`src/rtl/qrs_pkg.sv`:
```
`default_nettype none
// ============================================================================
//  Module      : qrs_pkg
//  Description : Shared types and constants for the QRS detector: detector
//                state encoding and the shift amounts used by the adaptive
//                signal-level / threshold arithmetic.
//  Revision    : 1.0 - initial release
// ============================================================================
package qrs_pkg;

  typedef enum logic [1:0] {
    WARMUP  = 2'd0,
    SEARCH  = 2'd1,
    PEAK    = 2'd2,
    REFRACT = 2'd3
  } qrs_state_e;

  // spk <- spk - (spk >> SPK_SHIFT) + (peak >> SPK_SHIFT)
  localparam int SPK_SHIFT = 3;
  // thr = spk >> THR_SHIFT
  localparam int THR_SHIFT = 1;

endpackage
`default_nettype wire

```
`src/rtl/qrs_deriv.sv`:
```
`default_nettype none
// ============================================================================
//  Module      : qrs_deriv
//  Description : Two-deep sample delay line and absolute two-sample
//                derivative m = |x[n] - x[n-2]|. m is combinational on the
//                incoming sample so the top can act on it at the accept edge.
//  Revision    : 1.0 - initial release
// ============================================================================
module qrs_deriv #(
  parameter int DATA_WIDTH = 16
) (
  input  logic                  clk,
  input  logic                  rst,
  input  logic                  en,
  input  logic                  sample_valid,
  input  logic [DATA_WIDTH-1:0] sample,
  output logic [DATA_WIDTH:0]   m,
  output logic                  m_valid
);

  logic [DATA_WIDTH-1:0] dly1_q;   // x[n-1]
  logic [DATA_WIDTH-1:0] dly2_q;   // x[n-2]
  logic [DATA_WIDTH:0]   w_diff;

  // Shift the delay line on every accepted sample.
  always_ff @(posedge clk or posedge rst) begin
    if (rst) begin
      dly1_q <= '0;
      dly2_q <= '0;
    end else if (en && sample_valid) begin
      dly1_q <= sample;
      dly2_q <= dly1_q;
    end
  end

  // Sign-extend to one extra bit so the difference never wraps, then fold.
  always_comb begin
    w_diff = {sample[DATA_WIDTH-1], sample} - {dly2_q[DATA_WIDTH-1], dly2_q};
    m      = w_diff[DATA_WIDTH] ? ('0 - w_diff) : w_diff;
  end

  assign m_valid = en & sample_valid;

endmodule
`default_nettype wire

```
`src/rtl/qrs_detector.sv`:
```
`default_nettype none
// ============================================================================
//  Module      : qrs_detector
//  Description : Streaming QRS detector. Compares the absolute derivative
//                against a threshold, tracks the local peak, emits a one-cycle
//                qrs pulse per beat and then ignores a refractory window.
//                Build option QRS_DETECTOR_ADAPTIVE_EN: when defined, the
//                threshold follows a running signal level (spk); otherwise it
//                is fixed at INIT_THRESHOLD and spk does not exist.
//  Revision    : 1.0 - initial release
// ============================================================================
module qrs_detector
  import qrs_pkg::*;
#(
  parameter int DATA_WIDTH       = 16,
  parameter int INIT_THRESHOLD   = 200,
  parameter int REFRACT_SAMPLES  = 50,
  parameter int MAX_PEAK_SAMPLES = 32
) (
  input  logic                  clk,
  input  logic                  rst,
  input  logic                  en,
  input  logic                  sample_valid,
  input  logic [DATA_WIDTH-1:0] sample,
  output logic                  qrs,
  output logic [DATA_WIDTH:0]   peak_level
);

  localparam int c_W    = DATA_WIDTH + 1;
  localparam int c_PK_W = (MAX_PEAK_SAMPLES < 1) ? 1 : $clog2(MAX_PEAK_SAMPLES + 1);
  localparam int c_RF_W = (REFRACT_SAMPLES < 1) ? 1 : $clog2(REFRACT_SAMPLES + 1);
  localparam logic [c_PK_W-1:0] c_PK_MAX  = c_PK_W'(MAX_PEAK_SAMPLES);
  localparam logic [c_PK_W-1:0] c_PK_ONE  = c_PK_W'(1);
  localparam logic [c_RF_W-1:0] c_RF_LOAD = c_RF_W'(REFRACT_SAMPLES);
  localparam logic [c_RF_W-1:0] c_RF_ONE  = c_RF_W'(1);
  // A zero-length refractory window skips straight back to SEARCH.
  localparam qrs_state_e c_POST_PEAK = (REFRACT_SAMPLES == 0) ? SEARCH : REFRACT;

  logic [c_W-1:0]    w_m;
  logic              w_m_valid;
  logic [c_W-1:0]    w_thr;
  logic              w_above;
  logic [c_W-1:0]    w_peak_max;
  logic [c_W-1:0]    w_peak_new;
  logic              w_detect;

  qrs_state_e        state_q, state_d;
  logic              warm_q, warm_d;
  logic [c_PK_W-1:0] pk_cnt_q, pk_cnt_d;
  logic [c_RF_W-1:0] rf_cnt_q, rf_cnt_d;
  logic [c_W-1:0]    peak_q, peak_d;
  logic [c_W-1:0]    peak_level_q, peak_level_d;
  logic              qrs_q;

  qrs_deriv #(
    .DATA_WIDTH (DATA_WIDTH)
  ) u_deriv (
    .clk          (clk),
    .rst          (rst),
    .en           (en),
    .sample_valid (sample_valid),
    .sample       (sample),
    .m            (w_m),
    .m_valid      (w_m_valid)
  );

`ifdef QRS_DETECTOR_ADAPTIVE_EN
  logic [c_W-1:0] spk_q, spk_d;

  assign w_thr = spk_q >> THR_SHIFT;

  // Running signal level: convex blend toward each detected peak.
  always_comb begin
    spk_d = spk_q;
    if (w_detect) begin
      spk_d = spk_q - (spk_q >> SPK_SHIFT) + (w_peak_new >> SPK_SHIFT);
    end
  end

  // Signal-level register, seeded so the first threshold is INIT_THRESHOLD.
  always_ff @(posedge clk or posedge rst) begin
    if (rst) begin
      spk_q <= c_W'(2 * INIT_THRESHOLD);
    end else begin
      spk_q <= spk_d;
    end
  end
`else
  assign w_thr = c_W'(INIT_THRESHOLD);
`endif

  // m == thr is deliberately "not above".
  assign w_above    = (w_m > w_thr);
  assign w_peak_max = (w_m > peak_q) ? w_m : peak_q;
  // Peak value including the terminating sample when it is still above.
  assign w_peak_new = w_above ? w_peak_max : peak_q;

  // Next-state logic; only accepted samples move the detector.
  always_comb begin
    state_d      = state_q;
    warm_d       = warm_q;
    pk_cnt_d     = pk_cnt_q;
    rf_cnt_d     = rf_cnt_q;
    peak_d       = peak_q;
    peak_level_d = peak_level_q;
    w_detect     = 1'b0;
    if (w_m_valid) begin
      unique case (state_q)
        WARMUP: begin
          warm_d = 1'b1;
          if (warm_q) begin
            state_d = SEARCH;
          end
        end
        SEARCH: begin
          if (w_above) begin
            state_d  = PEAK;
            peak_d   = w_m;
            pk_cnt_d = c_PK_ONE;
          end
        end
        PEAK: begin
          if (w_above) begin
            peak_d   = w_peak_max;
            pk_cnt_d = pk_cnt_q + c_PK_ONE;
          end
          if (!w_above || (pk_cnt_q == c_PK_MAX)) begin
            w_detect     = 1'b1;
            peak_level_d = w_peak_new;
            pk_cnt_d     = '0;
            rf_cnt_d     = c_RF_LOAD;
            state_d      = c_POST_PEAK;
          end
        end
        REFRACT: begin
          if (rf_cnt_q != '0) begin
            rf_cnt_d = rf_cnt_q - c_RF_ONE;
          end
          if (rf_cnt_q <= c_RF_ONE) begin
            state_d = SEARCH;
          end
        end
        default: state_d = WARMUP;
      endcase
    end
  end

  // State, counters, peak tracking and the registered detection pulse.
  always_ff @(posedge clk or posedge rst) begin
    if (rst) begin
      state_q      <= WARMUP;
      warm_q       <= 1'b0;
      pk_cnt_q     <= '0;
      rf_cnt_q     <= '0;
      peak_q       <= '0;
      peak_level_q <= '0;
      qrs_q        <= 1'b0;
    end else begin
      state_q      <= state_d;
      warm_q       <= warm_d;
      pk_cnt_q     <= pk_cnt_d;
      rf_cnt_q     <= rf_cnt_d;
      peak_q       <= peak_d;
      peak_level_q <= peak_level_d;
      qrs_q        <= w_detect;
    end
  end

  assign qrs        = qrs_q;
  assign peak_level = peak_level_q;

endmodule
`default_nettype wire

```
`config.mk`:
```
export PLATFORM = asap7
export DESIGN_NAME = qrs_detector
export DESIGN_NICKNAME = d
export VERILOG_FILES = /design/src/rtl/qrs_pkg.sv /design/src/rtl/qrs_deriv.sv /design/src/rtl/qrs_detector.sv
export SDC_FILE = /design/constraint.sdc
export NUM_CORES = 1
export LEC_CHECK = 0
export ABC_AREA = 1
export BUFFER_PORTS_ARGS = -buffer_cell BUFx2_ASAP7_75t_R
export CORE_UTILIZATION = 35
export CORNER = WC
export DETAILED_ROUTE_END_ITERATION = 6
export GPL_TIMING_DRIVEN = 0
export PLACE_DENSITY = 0.6
export RECOVER_POWER = 25
export SYNTH_ARGS = -nofsm -noshare
export SYNTH_HDL_FRONTEND = slang
export SYNTH_SLANG_ARGS = --single-unit
```
`constraint.sdc`:
```
# times in ps, capacitances in fF
create_clock -name clk -period 1110 [get_ports clk]
set_clock_uncertainty 5 [all_clocks]
set_input_delay 111 -clock clk [delete_from_list [all_inputs] [get_ports clk]]
set_output_delay 111 -clock clk [all_outputs]
set_load 5 [all_outputs]
```
# Word level (Yosys, flattened, before mapping)
# Cells that the tools add are included.
totals:
  regBits: 82
  latch_bits: 0
  ram_bits: 0
  mem_bits_ro: 0
  wordCells: 60
  n_memories: 0
op_classes:
  n_addsub: 4
  n_mul: 0
  n_div: 0
  order_cmp: 3
  eq_ne: 10
  shifts: 0
  mux: 20
  n_bitwise: 1
  reduce_logical: 13
op_table:
  columns: ["op", "n"]
  rows:
  - ["$mux W17", 4]
  - ["$pmux W17 S2", 1]
  - ["$mux W6", 5]
  - ["$pmux W6 S2", 2]
  - ["$gt A17 B17 Y1", 1]
  - ["$gt A17 B8 Y1 const B", 1]
  - ["$sub A1 B17 Y17 const A", 1]
  - ["$sub A16 B16 Y17", 1]
  - ["$ne A2 B2 Y1 const B", 5]
  - ["$mux W2", 4]
  - ["$pmux W2 S4", 1]
  - ["$reduce_and A4 Y1", 2]
  - ["$add A6 B1 Y6 const B", 1]
  - ["$eq A6 B6 Y1 const B", 1]
  - ["$le A6 B1 Y1 const B", 1]
  - ["$reduce_and A3 Y1", 2]
  - ["$reduce_bool A6 Y1", 1]
  - ["$sub A6 B1 Y6 const B", 1]
  - ["$reduce_and A5 Y1", 1]
  - ["$eq A2 B2 Y1 const B", 2]
  - ["$reduce_bool A2 Y1", 2]
  - ["$mux W1", 3]
  - ["$ne A3 B3 Y1 const B", 1]
  - ["$eq A2 B1 Y1 const B", 1]
  - ["6 further kinds", 6]

# Logic depth before layout (Yosys ltp)
# Gate-level depths: netlist of run 1.
depth:
  depth_word: 9
  ltp_mapped: 27
  mapped_depth_nobuf: 26

# By module
# Synthesis of run 1 repeated with hierarchy kept, for this count alone.
hier_totals:
  cells_unflattened: 805
  area_unflattened_um2: 99.231
modules_own_cells:
  columns: ["mod", "instances", "cells_each", "area_per_inst_um2"]
  rows:
  - ["qrs_detector", 1, 458, 56.031]
  - ["qrs_deriv", 1, 347, 43.201]

# Worst setup path after synthesis of run 1
# No wires, ideal clock.
synth_timing:
  path_kind: "register -> register"
  startpoint: "register u_deriv.dly2_q[1]"
  endpoint: "register peak_q[0]"
  arrival_ps: 1062.2
  required_ps: 1067.8
  path_slack_ps: 5.6
  path_stages_with_launch: 27
  synth_period_minus_slack_ps: 1104.4
  cell_sequence: "DFFASRHQNx1 BUFx4f NAND2x1 NAND2x1 OAI21x1 OAI21x1 AND2x2 OA21x2 OAI22x1 FAx1 BUFx2 INVx1 OAI21x1 NAND2x1 NOR2x1 NAND3x1 OAI21x1 AOI21x1 NOR2x1 NAND3x1 INVx1 NAND3x1 NAND2x2 BUFx4f NAND3x1 AOI21x1 OAI21x1"
synth_between:
  elab_chain_len: 7
synth_lines:
  columns: ["item", "line", "source"]
  rows:
  - ["start: declaration", "qrs_deriv.sv:22", "logic [DATA_WIDTH-1:0] dly2_q;"]
  - ["start signal: assignment", "qrs_deriv.sv:32", "dly2_q <= dly1_q;"]
  - ["$sub A16 B16 Y17 *", "qrs_deriv.sv:38", "w_diff = {sample[DATA_WIDTH-1], sample} - {dly2_q[DATA_WIDTH-1], dly2_q};"]
  - ["$sub A1 B17 Y17", "qrs_deriv.sv:39", "m = w_diff[DATA_WIDTH] ? ('0 - w_diff) : w_diff;"]
  - ["$mux W17 *", "qrs_deriv.sv:39", null]
  - ["$gt A17 B17 Y1", "qrs_detector.sv:94", "assign w_peak_max = (w_m > peak_q) ? w_m : peak_q;"]
  - ["$mux W17", "qrs_detector.sv:94", null]
  - ["$mux W17", "qrs_detector.sv:123", "if (w_above) begin"]
  - ["$pmux W17 S2", "qrs_detector.sv:108", "unique case (state_q)"]
  - ["end signal: assignment", "qrs_detector.sv:163", "peak_q <= peak_d;"]
  - ["end: declaration", "qrs_detector.sv:51", "logic [c_W-1:0] peak_q, peak_d;"]
# Every way passes the cells marked *; elsewhere a longest branch is shown, timed or not. The select of a mux whose other input is x is not followed.
# A chain may end at the register's enable or synchronous reset.

# Worst setup path after layout of run 1
layout_timing:
  startpoint: "register u_deriv.dly2_q[11]"
  endpoint: "register peak_q[12]"
# The elaborated chain is that of the path after synthesis.

==> results.py, run 1 <==
metrics = {
    "outcome": {
        "run_status": "complete, but fails checks",
        "violations": "max-slew violations",
    },
    "detailed_routing": {
        "postRouteAntennaNets": 0,
        "drt_wl_cell_um": 1.71,
        "m4_length_um": 124,
        "routed_wirelength_um": 2030,
        "first_iteration_detailed_routing_drc_count": 127,
        "routed-via-count": 7475,
        "m2Wirelength_um": 896,
        "avgViaCountPerCell": 6.28,
        "m3WireLength_um": 980,
        "drc_errors": 0,
        "drtPass1Iterations": 3,
    },
    "placement": {
        "detailed_place_hpwl_um": 1670,
        "place_congestion": 0.547,
        "dpl.cell_count": 1148,
        "place_ws_ps": -141,
        "placement.io_buffers": 35,
    },
    "cts": {
        "worst_setup_hold_path_clk_slew_ps": 39,
        "tritoncts": "built",
        "cts_hold_buffers": 0,
        "number_of_buffers_on_the_longest_clock_path": 2,
        "cts_max_level": 3,
        "numCtsBuffers": 9,
        "numClockSinks": 82,
        "clock_tree.root_cell": "BUFx4",
        "clk_latency_ps": 96,
    },
    "pwr": {
        "power_density_nw_per_um2": 4110,
        "total_leakage_power_uw": 1.15,
        "max-vdd-ir-drop_v": 0.00139,
    },
    "synth": {
        "ys_warn_count": 1,
        "synth.ff_latch_count": 82,
        "avgSynthCellArea_um2": 0.124,
        "synth_cells": 900,
        "synth_fa_ha_area_frac": 0.00482,
        "yosysUniqueCellTypes": 38,
        "postSynth.asyncResetShare": 1.00,
        "synth_comb_area_leader": "simple AND/OR/NAND/NOR gates",
        "synth_compound_area_frac": 0.261,
        "dominantRegCellSynth": "DFFASRHQNx1",
        "synth_simple_gate_area_frac": 0.308,
        "synthXorXnorAreaFrac": 0.0717,
        "yosysSeqAreaShare": 0.278,
        "mappedNetlistArea_um2": 112,
    },
    "setup_path": {
        "path_max_fanout": 10,
        "crit_type": "register to register",
        "end_kind": "register",
        "reg2reg_depth": 26,
        "timing.critical_path.arrival_ps": 1137,
        "required_time_worst_endpoint_ps": 1173,
        "r2r_slack_ps": 36,
        "r2r_start": "u_deriv.dly2_q[11]",
        "cp-start-kind": "register",
        "r2r-end": "peak_q[12]",
    },
    "cells_and_area": {
        "post_route_insts_no_fill": 1190,
        "layout_area_growth_over_synthesis_pct": 13.3,
        "antenna-diode-count": 0,
        "finalNetCount": 1078,
        "layout-drive-gt1-share": 0.218,
        "final_cell_mix": "INVx1 (125), NOR2x1 (123), OAI21x1 (99), AOI21x1 (94), NAND2x1 (88)",
        "final_core_utilization": 0.405,
        "layout.cells.most_common": "INVx1",
    },
    "die": {
        "die_width_um": 19.9,
        "row_count": 65,
        "die_h_um": 19.9,
        "start_util": 0.358,
        "fp.coreArea_um2": 313,
        "top_level_ports": 38,
        "floorplan.die_area_um2": 395,
    },
    "worst_hold_path": {
        "hp-start": "sample[2]",
        "min_delay_worst_endpoint": "u_deriv.dly1_q[2]",
        "worst_hold_path_type": "primary input to register",
        "min_delay_path_depth": 3,
    },
    "sta": {
        "final-max-slew-violation-count": 28,
        "final-setup-viol-count": 0,
        "setup_tns_ps": 0,
        "finalHoldViolations": 0,
        "timing_worst_slew_pin_value_ps": 360,
        "final_min_period_over_clock_period": 0.968,
        "fin_ws_ps": 35.6,
        "final_period_minus_worst_setup_slack_ps": 1074,
        "achievable-frequency_ghz": 0.931,
        "slew-limit-headroom": -0.124,
    },
    "global_route": {
        "grt_util_all_layers": 0.0660,
        "first_global_vias": 6889,
        "global_route_wire_length_before_repair_um": 3350,
        "grt_max_degree": 31,
        "gr-total-overflow": 0,
    },
    "run": {
        "timing.max_cap.violations": 0,
    },
}
metal layers:
metal / global-route usage / share of wire / vias up
M1: - / - / 3123
M2: 0.164 / 0.44 / 4073
M3: 0.130 / 0.48 / 254
M4: 0.0155 / 0.061 / 25
M5: 0.0109 / 0.015 / 0
M6: 0 / 0 / 0
M7: 0 / 0 / -
logic make-up (layout without fill, tap and decap cells):
logic type                 after synthesis  count (layout)
AOI/OAI and AO/OA                      263             263
xor gates and xnor gates                50              50
adders and majority gates                3               3
buffers and inverters                  159             238
DFF                                     82              82
other                                    1              82
and+or+nand+nor                        342             342
cell usage after synthesis (3+ instances only):
library cell,instances,share of area
AND2x2,33,0.026
AND3x1,27,0.021
AO21x1,54,0.042
AOI21x1,94,0.098
AOI22x1,3,0.0039
BUFx2,15,0.0098
BUFx3,4,0.0031
BUFx4f,3,0.0031
BUFx6f,4,0.0052
DFFASRHQNx1,82,0.28
INVx1,127,0.050
INVx2,5,0.0026
NAND2x1,89,0.070
NAND2x2,11,0.014
NAND3x1,29,0.042
NOR2x1,126,0.099
NOR3x1,10,0.014
OA21x2,9,0.0082
OAI21x1,99,0.10
OR3x1,4,0.0031
XNOR2x2,10,0.014
XOR2x2,40,0.057
flip-flops by register name, indices dropped and copies added (netlist names):
register / cells
peak_q: 17
state_q: 2
u_deriv.dly2_q: 16
qrs: 1
pk_cnt_q: 6
warm_q: 1
u_deriv.dly1_q: 16
rf_cnt_q: 6
peak_level: 17
final cells by class:
class | count | area [um^2]
fill | 1643 | 186
inverter | 132 | 5.89
multi-input combinational | 658 | 72.6
clock buffer | 13 | 1.74
timing repair buffer | 64 | 4.97
buffer | 27 | 2.86
tap | 130 | 3.79
sequential | 82 | 31.1
clock inverter | 2 | 0.175
tie | 82 | 3.59
how the worst max path moves through the flow:
stage	from	endpoint	slack, ps	cells past startpoint
finish	u_deriv.dly2_q[11]	peak_q[12]	36	26
global placement	sample[1]	peak_q[6]	-138	28
global route	u_deriv.dly2_q[8]	peak_q[12]	-0.1	28
detailed placement	sample[1]	peak_q[6]	-141	28
CTS	u_deriv.dly2_q[7]	peak_level[14]	3	25
floorplan	u_deriv.dly2_q[1]	peak_q[0]	6	26
power by group:
| part | switching, uW | internal, uW | total (uW) | leakage (uW) |
|---|---|---|---|---|
| logic | 225 | 137 | 363 | 0.921 |
| registers | 21.2 | 87.7 | 109 | 0.194 |
| clock network | 24.4 | 24.0 | 48.4 | 0.0347 |
| total | 270 | 249 | 520 | 1.15 |
metrics by stage:
stage / hold slack, ps / total power, uW / area [um^2]
after floorplan: 71.3 / 426 / 115
after global placement: 74.5 / 462 / 122
after detailed placement: 75.0 / 466 / 122
after CTS: 26.8 / 518 / 126
after global routing: 52.2 / 546 / 127
final: 59.8 / 520 / 127
worst max-delay path: stages (launching register included):
cell and delay (ps):
DFFASRHQNx1 119, XOR2x2 56, NAND2x1 35, NOR2x1 29, AND2x2 38, AND2x2 33
OA21x2 41, OAI22x1 27, FAx1 33, BUFx5 55, INVx3 27, OAI21x1 35
NAND3x2 42, BUFx3 43, XOR2x2 57, INVx1 27, AND2x2 33, AND3x1 40
NAND2x1 22, NOR2x2 25, INVx2 23, OA21x2 47, NAND2x2 25, BUFx6f 41
BUFx6f 39, NOR2x1 23, AOI21x1 18
timing repair:
action,4_1_cts,5_1_grt
cloned,0,0
setup buffers,18,9
setup endpoints to repair,49,41
gates resized for setup,3,13
pin swaps,5,7
(Power assumes the default switching activity.)
==> run 2, diff against run 1 <==
==> constraint.sdc (replaced) <==
# times in ps, capacitances in fF
create_clock -name clk -period 1110 [get_ports clk]
set_clock_uncertainty 5 [all_clocks]
set_input_delay 166.5 -clock clk [delete_from_list [all_inputs] [get_ports clk]]
set_output_delay 166.5 -clock clk [all_outputs]
set_load 5 [all_outputs]
==> results.py, run 2 (synthesis results as in run 1) <==
metrics = {
    "sta": {
        "timing.hold.ws_ps": 73.7,
        "final-setup-viol-count": 0,
        "finalHoldViolations": 0,
        "slew-limit-headroom": -0.129,
        "final_min_period_over_clock_period": 0.963,
        "setup_tns_ps": 0,
        "setup_repair_after_global_routing_missed_its_margin": "true",
        "final-max-slew-violation-count": 28,
        "final_period_minus_worst_setup_slack_ps": 1069,
        "timing_worst_slew_pin_value_ps": 361,
        "achievable-frequency_ghz": 0.936,
    },
    "die": {
        "top_level_ports": 38,
        "start_util": 0.358,
        "die_h_um": 19.9,
        "die_width_um": 19.9,
        "floorplan.die_area_um2": 395,
        "row_count": 65,
        "fp.coreArea_um2": 313,
    },
    "pwr": {
        "power_density_nw_per_um2": 4080,
        "total_leakage_power_uw": 1.15,
        "max-vdd-ir-drop_v": 0.00119,
        "design_power_total_uw": 518,
    },
    "placement": {
        "detailed_place_hpwl_um": 1690,
        "place_congestion": 0.551,
        "dpl.cell_count": 1148,
        "placement.io_buffers": 35,
    },
    "setup_path": {
        "cp-start-kind": "register",
        "crit_type": "register to register",
        "required_time_worst_endpoint_ps": 1175,
        "path_max_fanout": 10,
        "r2r_slack_ps": 41,
        "end_kind": "register",
        "timing.critical_path.arrival_ps": 1133,
    },
    "detailed_routing": {
        "drtPass1Iterations": 3,
        "postRouteAntennaNets": 0,
        "avgViaCountPerCell": 6.29,
        "routed_wirelength_um": 2070,
        "drc_errors": 0,
        "first_iteration_detailed_routing_drc_count": 147,
        "drt_wl_cell_um": 1.73,
        "routed-via-count": 7546,
    },
    "global_route": {
        "gr-total-overflow": 0,
        "grt_util_all_layers": 0.0668,
        "first_global_vias": 7039,
        "global_route_wire_length_before_repair_um": 3400,
        "grt_max_degree": 30,
    },
    "cts": {
        "clock_tree.root_cell": "BUFx4",
        "cts_hold_buffers": 0,
        "worst_setup_hold_path_clk_slew_ps": 41,
        "numClockSinks": 82,
        "clk_latency_ps": 96,
        "number_of_buffers_on_the_longest_clock_path": 2,
        "cts_max_level": 3,
        "numCtsBuffers": 9,
        "tritoncts": "built",
    },
    "cells_and_area": {
        "final_cell_mix": "INVx1 (125), NOR2x1 (123), OAI21x1 (99), AOI21x1 (94), NAND2x1 (87)",
        "layout-drive-gt1-share": 0.226,
        "layout_area_growth_over_synthesis_pct": 13.7,
        "antenna-diode-count": 0,
        "finalNetCount": 1086,
        "layout.cells.most_common": "INVx1",
        "post_route_insts_no_fill": 1199,
    },
    "outcome": {
        "run_status": "complete, but fails checks",
        "violations": "max-slew violations",
    },
    "run": {
        "timing.max_cap.violations": 0,
    },
    "worst_hold_path": {
        "worst_hold_path_type": "register to register",
    },
}
## run 2: where the power goes
group	leakage (uW)	total [uW]	internal [uW]	switching, uW
Clock	0.0289	44.1	18.2	25.9
Combinational	0.925	365	138	226
Sequential	0.194	109	87.7	21.2
Total	1.15	518	244	273
## run 2: repair_timing
action,CTS,global route
setup endpoints to repair,45,41
gates resized for setup,2,5
setup buffers,16,19
pin swaps,4,5
## run 2: cell type report
type	instances	area (um^2)
multi-input cells	658	72.8
well taps	130	3.79
repair buffers	72	5.63
clock buffers	11	1.27
fillers	1628	186
plain buffers	27	2.71
inverters	132	5.90
clock inverters	5	0.452
tie cells	82	3.59
flip-flops and latches	82	31.1
## run 2: layer usage
metal  vias to the layer above  routed length, um  track usage
M3                         233               1010        0.133
M6                           0                  0            0
M5                           0                 34       0.0124
M1                        3138                  -            -
M2                        4156                909        0.164
M7                           -                  0            0
M4                          19                118       0.0163
## run 2: stage by stage
| step | util | instance area (um^2) | setup WS, ps |
|---|---|---|---|
| after global placement | 0.390 | 122 | -135 |
| after floorplan | - | 116 | 0.693 |
| after global routing | 0.407 | 127 | -2.38 |
| after CTS | 0.402 | 126 | 4.61 |
| final | 0.407 | 127 | 41.4 |
| after detailed placement | 0.392 | 123 | -139 |
## run 2: worst max-delay path: stages, from the launching register on
cell,delay (ps)
DFFASRHQNx1,123
XNOR2x2,63
NOR2x1,24
AND2x2,38
AND2x2,33
AND2x2,34
OA21x2,41
OAI22x1,27
FAx1,34
BUFx5,52
INVx4,21
OAI21x1,33
NAND3x2,41
BUFx6f,37
XOR2x2,54
INVx1,27
AND2x2,33
AND3x1,39
NAND2x1,21
NOR2x2,24
INVx2,23
AND2x2,42
NOR3x2,41
BUFx3,70
NOR2x1,30
AOI21x1,21
## run 2: path summary, 6_finish.rpt
kind / start / end / depth (start not counted)
worst max-delay path: u_deriv.dly2_q[7] / peak_level[1] / 25
worst min-delay path: warm_q / warm_q / 1
worst max register to register: u_deriv.dly2_q[7] / peak_level[1] / 25
worst min register to register: warm_q / warm_q / 1
max in group asynchronous: rst / peak_level[13] / 4
min in group asynchronous: rst / u_deriv.dly2_q[3] / 2
==> run 3, diff against run 2 <==
--- a/config.mk
+++ b/config.mk
@@ -7,12 +7,15 @@
 export LEC_CHECK = 0
 export ABC_AREA = 1
 export BUFFER_PORTS_ARGS = -buffer_cell BUFx2_ASAP7_75t_R
+export CELL_PAD_IN_SITES_DETAIL_PLACEMENT = 0
+export CELL_PAD_IN_SITES_GLOBAL_PLACEMENT = 1
 export CORE_UTILIZATION = 35
 export CORNER = WC
 export DETAILED_ROUTE_END_ITERATION = 6
 export GPL_TIMING_DRIVEN = 0
-export PLACE_DENSITY = 0.6
+export PLACE_DENSITY = 0.7
 export RECOVER_POWER = 25
 export SYNTH_ARGS = -nofsm -noshare
 export SYNTH_HDL_FRONTEND = slang
 export SYNTH_SLANG_ARGS = --single-unit
+export TNS_END_PERCENT = 50
==> results.py, run 3 (synthesis results as in run 1) <==
metrics = {
    "global_route": {
        "global_route_wire_length_before_repair_um": 3450,
        "m3_usage": 0.134,
        "gr-usage-m4": 0.0144,
        "grt_max_degree": 38,
        "first_global_vias": 6958,
        "gr-usage-m2": 0.172,
        "gr-max-usage-layer": "M2",
        "grt_util_all_layers": 0.0684,
        "gr-total-overflow": 0,
    },
    "die": {
        "fp.coreArea_um2": 313,
        "top_level_ports": 38,
        "die_width_um": 19.9,
        "die_h_um": 19.9,
        "row_count": 65,
        "floorplan.die_area_um2": 395,
        "start_util": 0.358,
    },
    "placement": {
        "placement.io_buffers": 35,
        "place_congestion": 0.543,
        "detailed_place_hpwl_um": 1690,
    },
    "sta": {
        "final_min_period_over_clock_period": 0.962,
        "achievable-frequency_ghz": 0.936,
        "final-max-slew-violation-count": 0,
        "timing_worst_slew_pin_value_ps": 280,
        "timing.hold.ws_ps": 74.7,
        "slew-limit-headroom": 0.125,
        "finalHoldViolations": 0,
        "setup_tns_ps": 0,
        "final-setup-viol-count": 0,
        "final_period_minus_worst_setup_slack_ps": 1068,
        "setup_repair_after_global_routing_missed_its_margin": "false",
    },
    "setup_path": {
        "worst_path_largest_cell_delay_ps": 120,
        "cp-start-kind": "register",
        "r2r-end": "pk_cnt_q[1]",
        "worst_setup_path_endpoint": "pk_cnt_q[1]",
        "r2r_start": "u_deriv.dly2_q[11]",
        "critical_path.n_buffers_inverters": 7,
        "critical_path.slowest_cell": "DFFASRHQNx1",
        "timing.critical_path.arrival_ps": 1133,
        "path_max_fanout": 10,
        "critical_path_depth": 25,
        "worstSetupStartpoint": "u_deriv.dly2_q[11]",
        "r2r_slack_ps": 42,
        "required_time_worst_endpoint_ps": 1175,
        "end_kind": "register",
        "reg2reg_depth": 25,
        "crit_type": "register to register",
        "cp_common_cell": "AND2x2",
        "timing.critical_path.max_delay_family": "simple AND/OR/NAND/NOR gates",
    },
    "cts": {
        "cts_max_level": 3,
        "clk_latency_ps": 96,
        "number_of_buffers_on_the_longest_clock_path": 2,
        "numCtsBuffers": 9,
        "clock_tree.root_cell": "BUFx4",
        "tritoncts": "built",
        "numClockSinks": 82,
        "worst_setup_hold_path_clk_slew_ps": 41,
        "cts_hold_buffers": 0,
    },
    "run": {
        "timing.max_cap.violations": 0,
    },
    "detailed_routing": {
        "drtPass1Iterations": 2,
        "drc_errors": 0,
        "routed-via-count": 7535,
        "routed_wirelength_um": 2100,
        "first_iteration_detailed_routing_drc_count": 82,
        "drt_wl_cell_um": 1.75,
        "postRouteAntennaNets": 0,
        "avgViaCountPerCell": 6.28,
    },
    "cells_and_area": {
        "final_cell_mix": "INVx1 (124), NOR2x1 (123), OAI21x1 (99), AOI21x1 (94), NAND2x1 (88)",
        "layout-drive-gt1-share": 0.226,
        "layout.cells.most_common": "INVx1",
        "layout_area_growth_over_synthesis_pct": 13.7,
        "fill_cells": 1686,
        "finalNetCount": 1086,
        "antenna-diode-count": 0,
    },
    "pwr": {
        "power_density_nw_per_um2": 4110,
        "max-vdd-ir-drop_v": 0.00139,
        "total_leakage_power_uw": 1.15,
    },
    "worst_hold_path": {
        "worst_hold_path_type": "register to register",
    },
    "outcome": {
        "run_status": "complete, no violations",
    },
}
## run 3: worst min-delay path by stage
stage | depth (start not counted) | endpoint | slack, ps | from
finish | 1 | warm_q | 75 | warm_q
global route | 1 | warm_q | 79 | warm_q
CTS | 2 | rf_cnt_q[3] | 73 | rst
detailed placement | 1 | warm_q | 74 | warm_q
global placement | 1 | warm_q | 74 | warm_q
floorplan | 1 | warm_q | 71 | warm_q
## run 3: through the flow
step	util	setup slack [ps]	instance area (um^2)	std cells	total power, uW
3_3_place_gp	0.390	-144	122	1146	465
2_1_floorplan	-	0.693	116	981	427
4_1_cts	0.403	2.33	126	1183	523
5_1_grt	0.407	3.98	127	1199	549
3_5_place_dp	0.392	-145	123	1148	468
6_report	0.407	42.1	127	1199	522
## run 3: layout make-up
| class | count | area (um^2) | share of cell area |
|---|---|---|---|
| Sequential cell | 82 | 31.1 | 0.244 |
| Clock buffer | 14 | 1.78 | 0.0140 |
| Buffer | 27 | 2.80 | 0.0220 |
| Tie cell | 82 | 3.59 | 0.0282 |
| Timing Repair Buffer | 72 | 5.34 | 0.0420 |
| Tap cell | 130 | 3.79 | 0.0298 |
| Multi-Input combinational cell | 658 | 72.7 | 0.572 |
| Inverter | 132 | 5.92 | 0.0465 |
| Clock inverter | 2 | 0.175 | 0.00138 |
## run 3: repair_timing
item / CTS / global route
setup endpoints to repair: 47 / 41
pin swaps: 4 / 5
setup buffers: 19 / 16
resized for setup: 1 / 9
## run 3: report_power, final
group          internal [uW]  total, uW  switching, uW
Sequential              87.7        109           21.0
Combinational            137        364            226
Clock                   24.0       49.1           25.1
Total                    249        522            273
## run 3: layer usage
metal  share of wire  wire (um)
M7                 0          0
M6                 0          0
M5             0.014         29
M4             0.053        111
M3              0.48       1020
M2              0.45        942
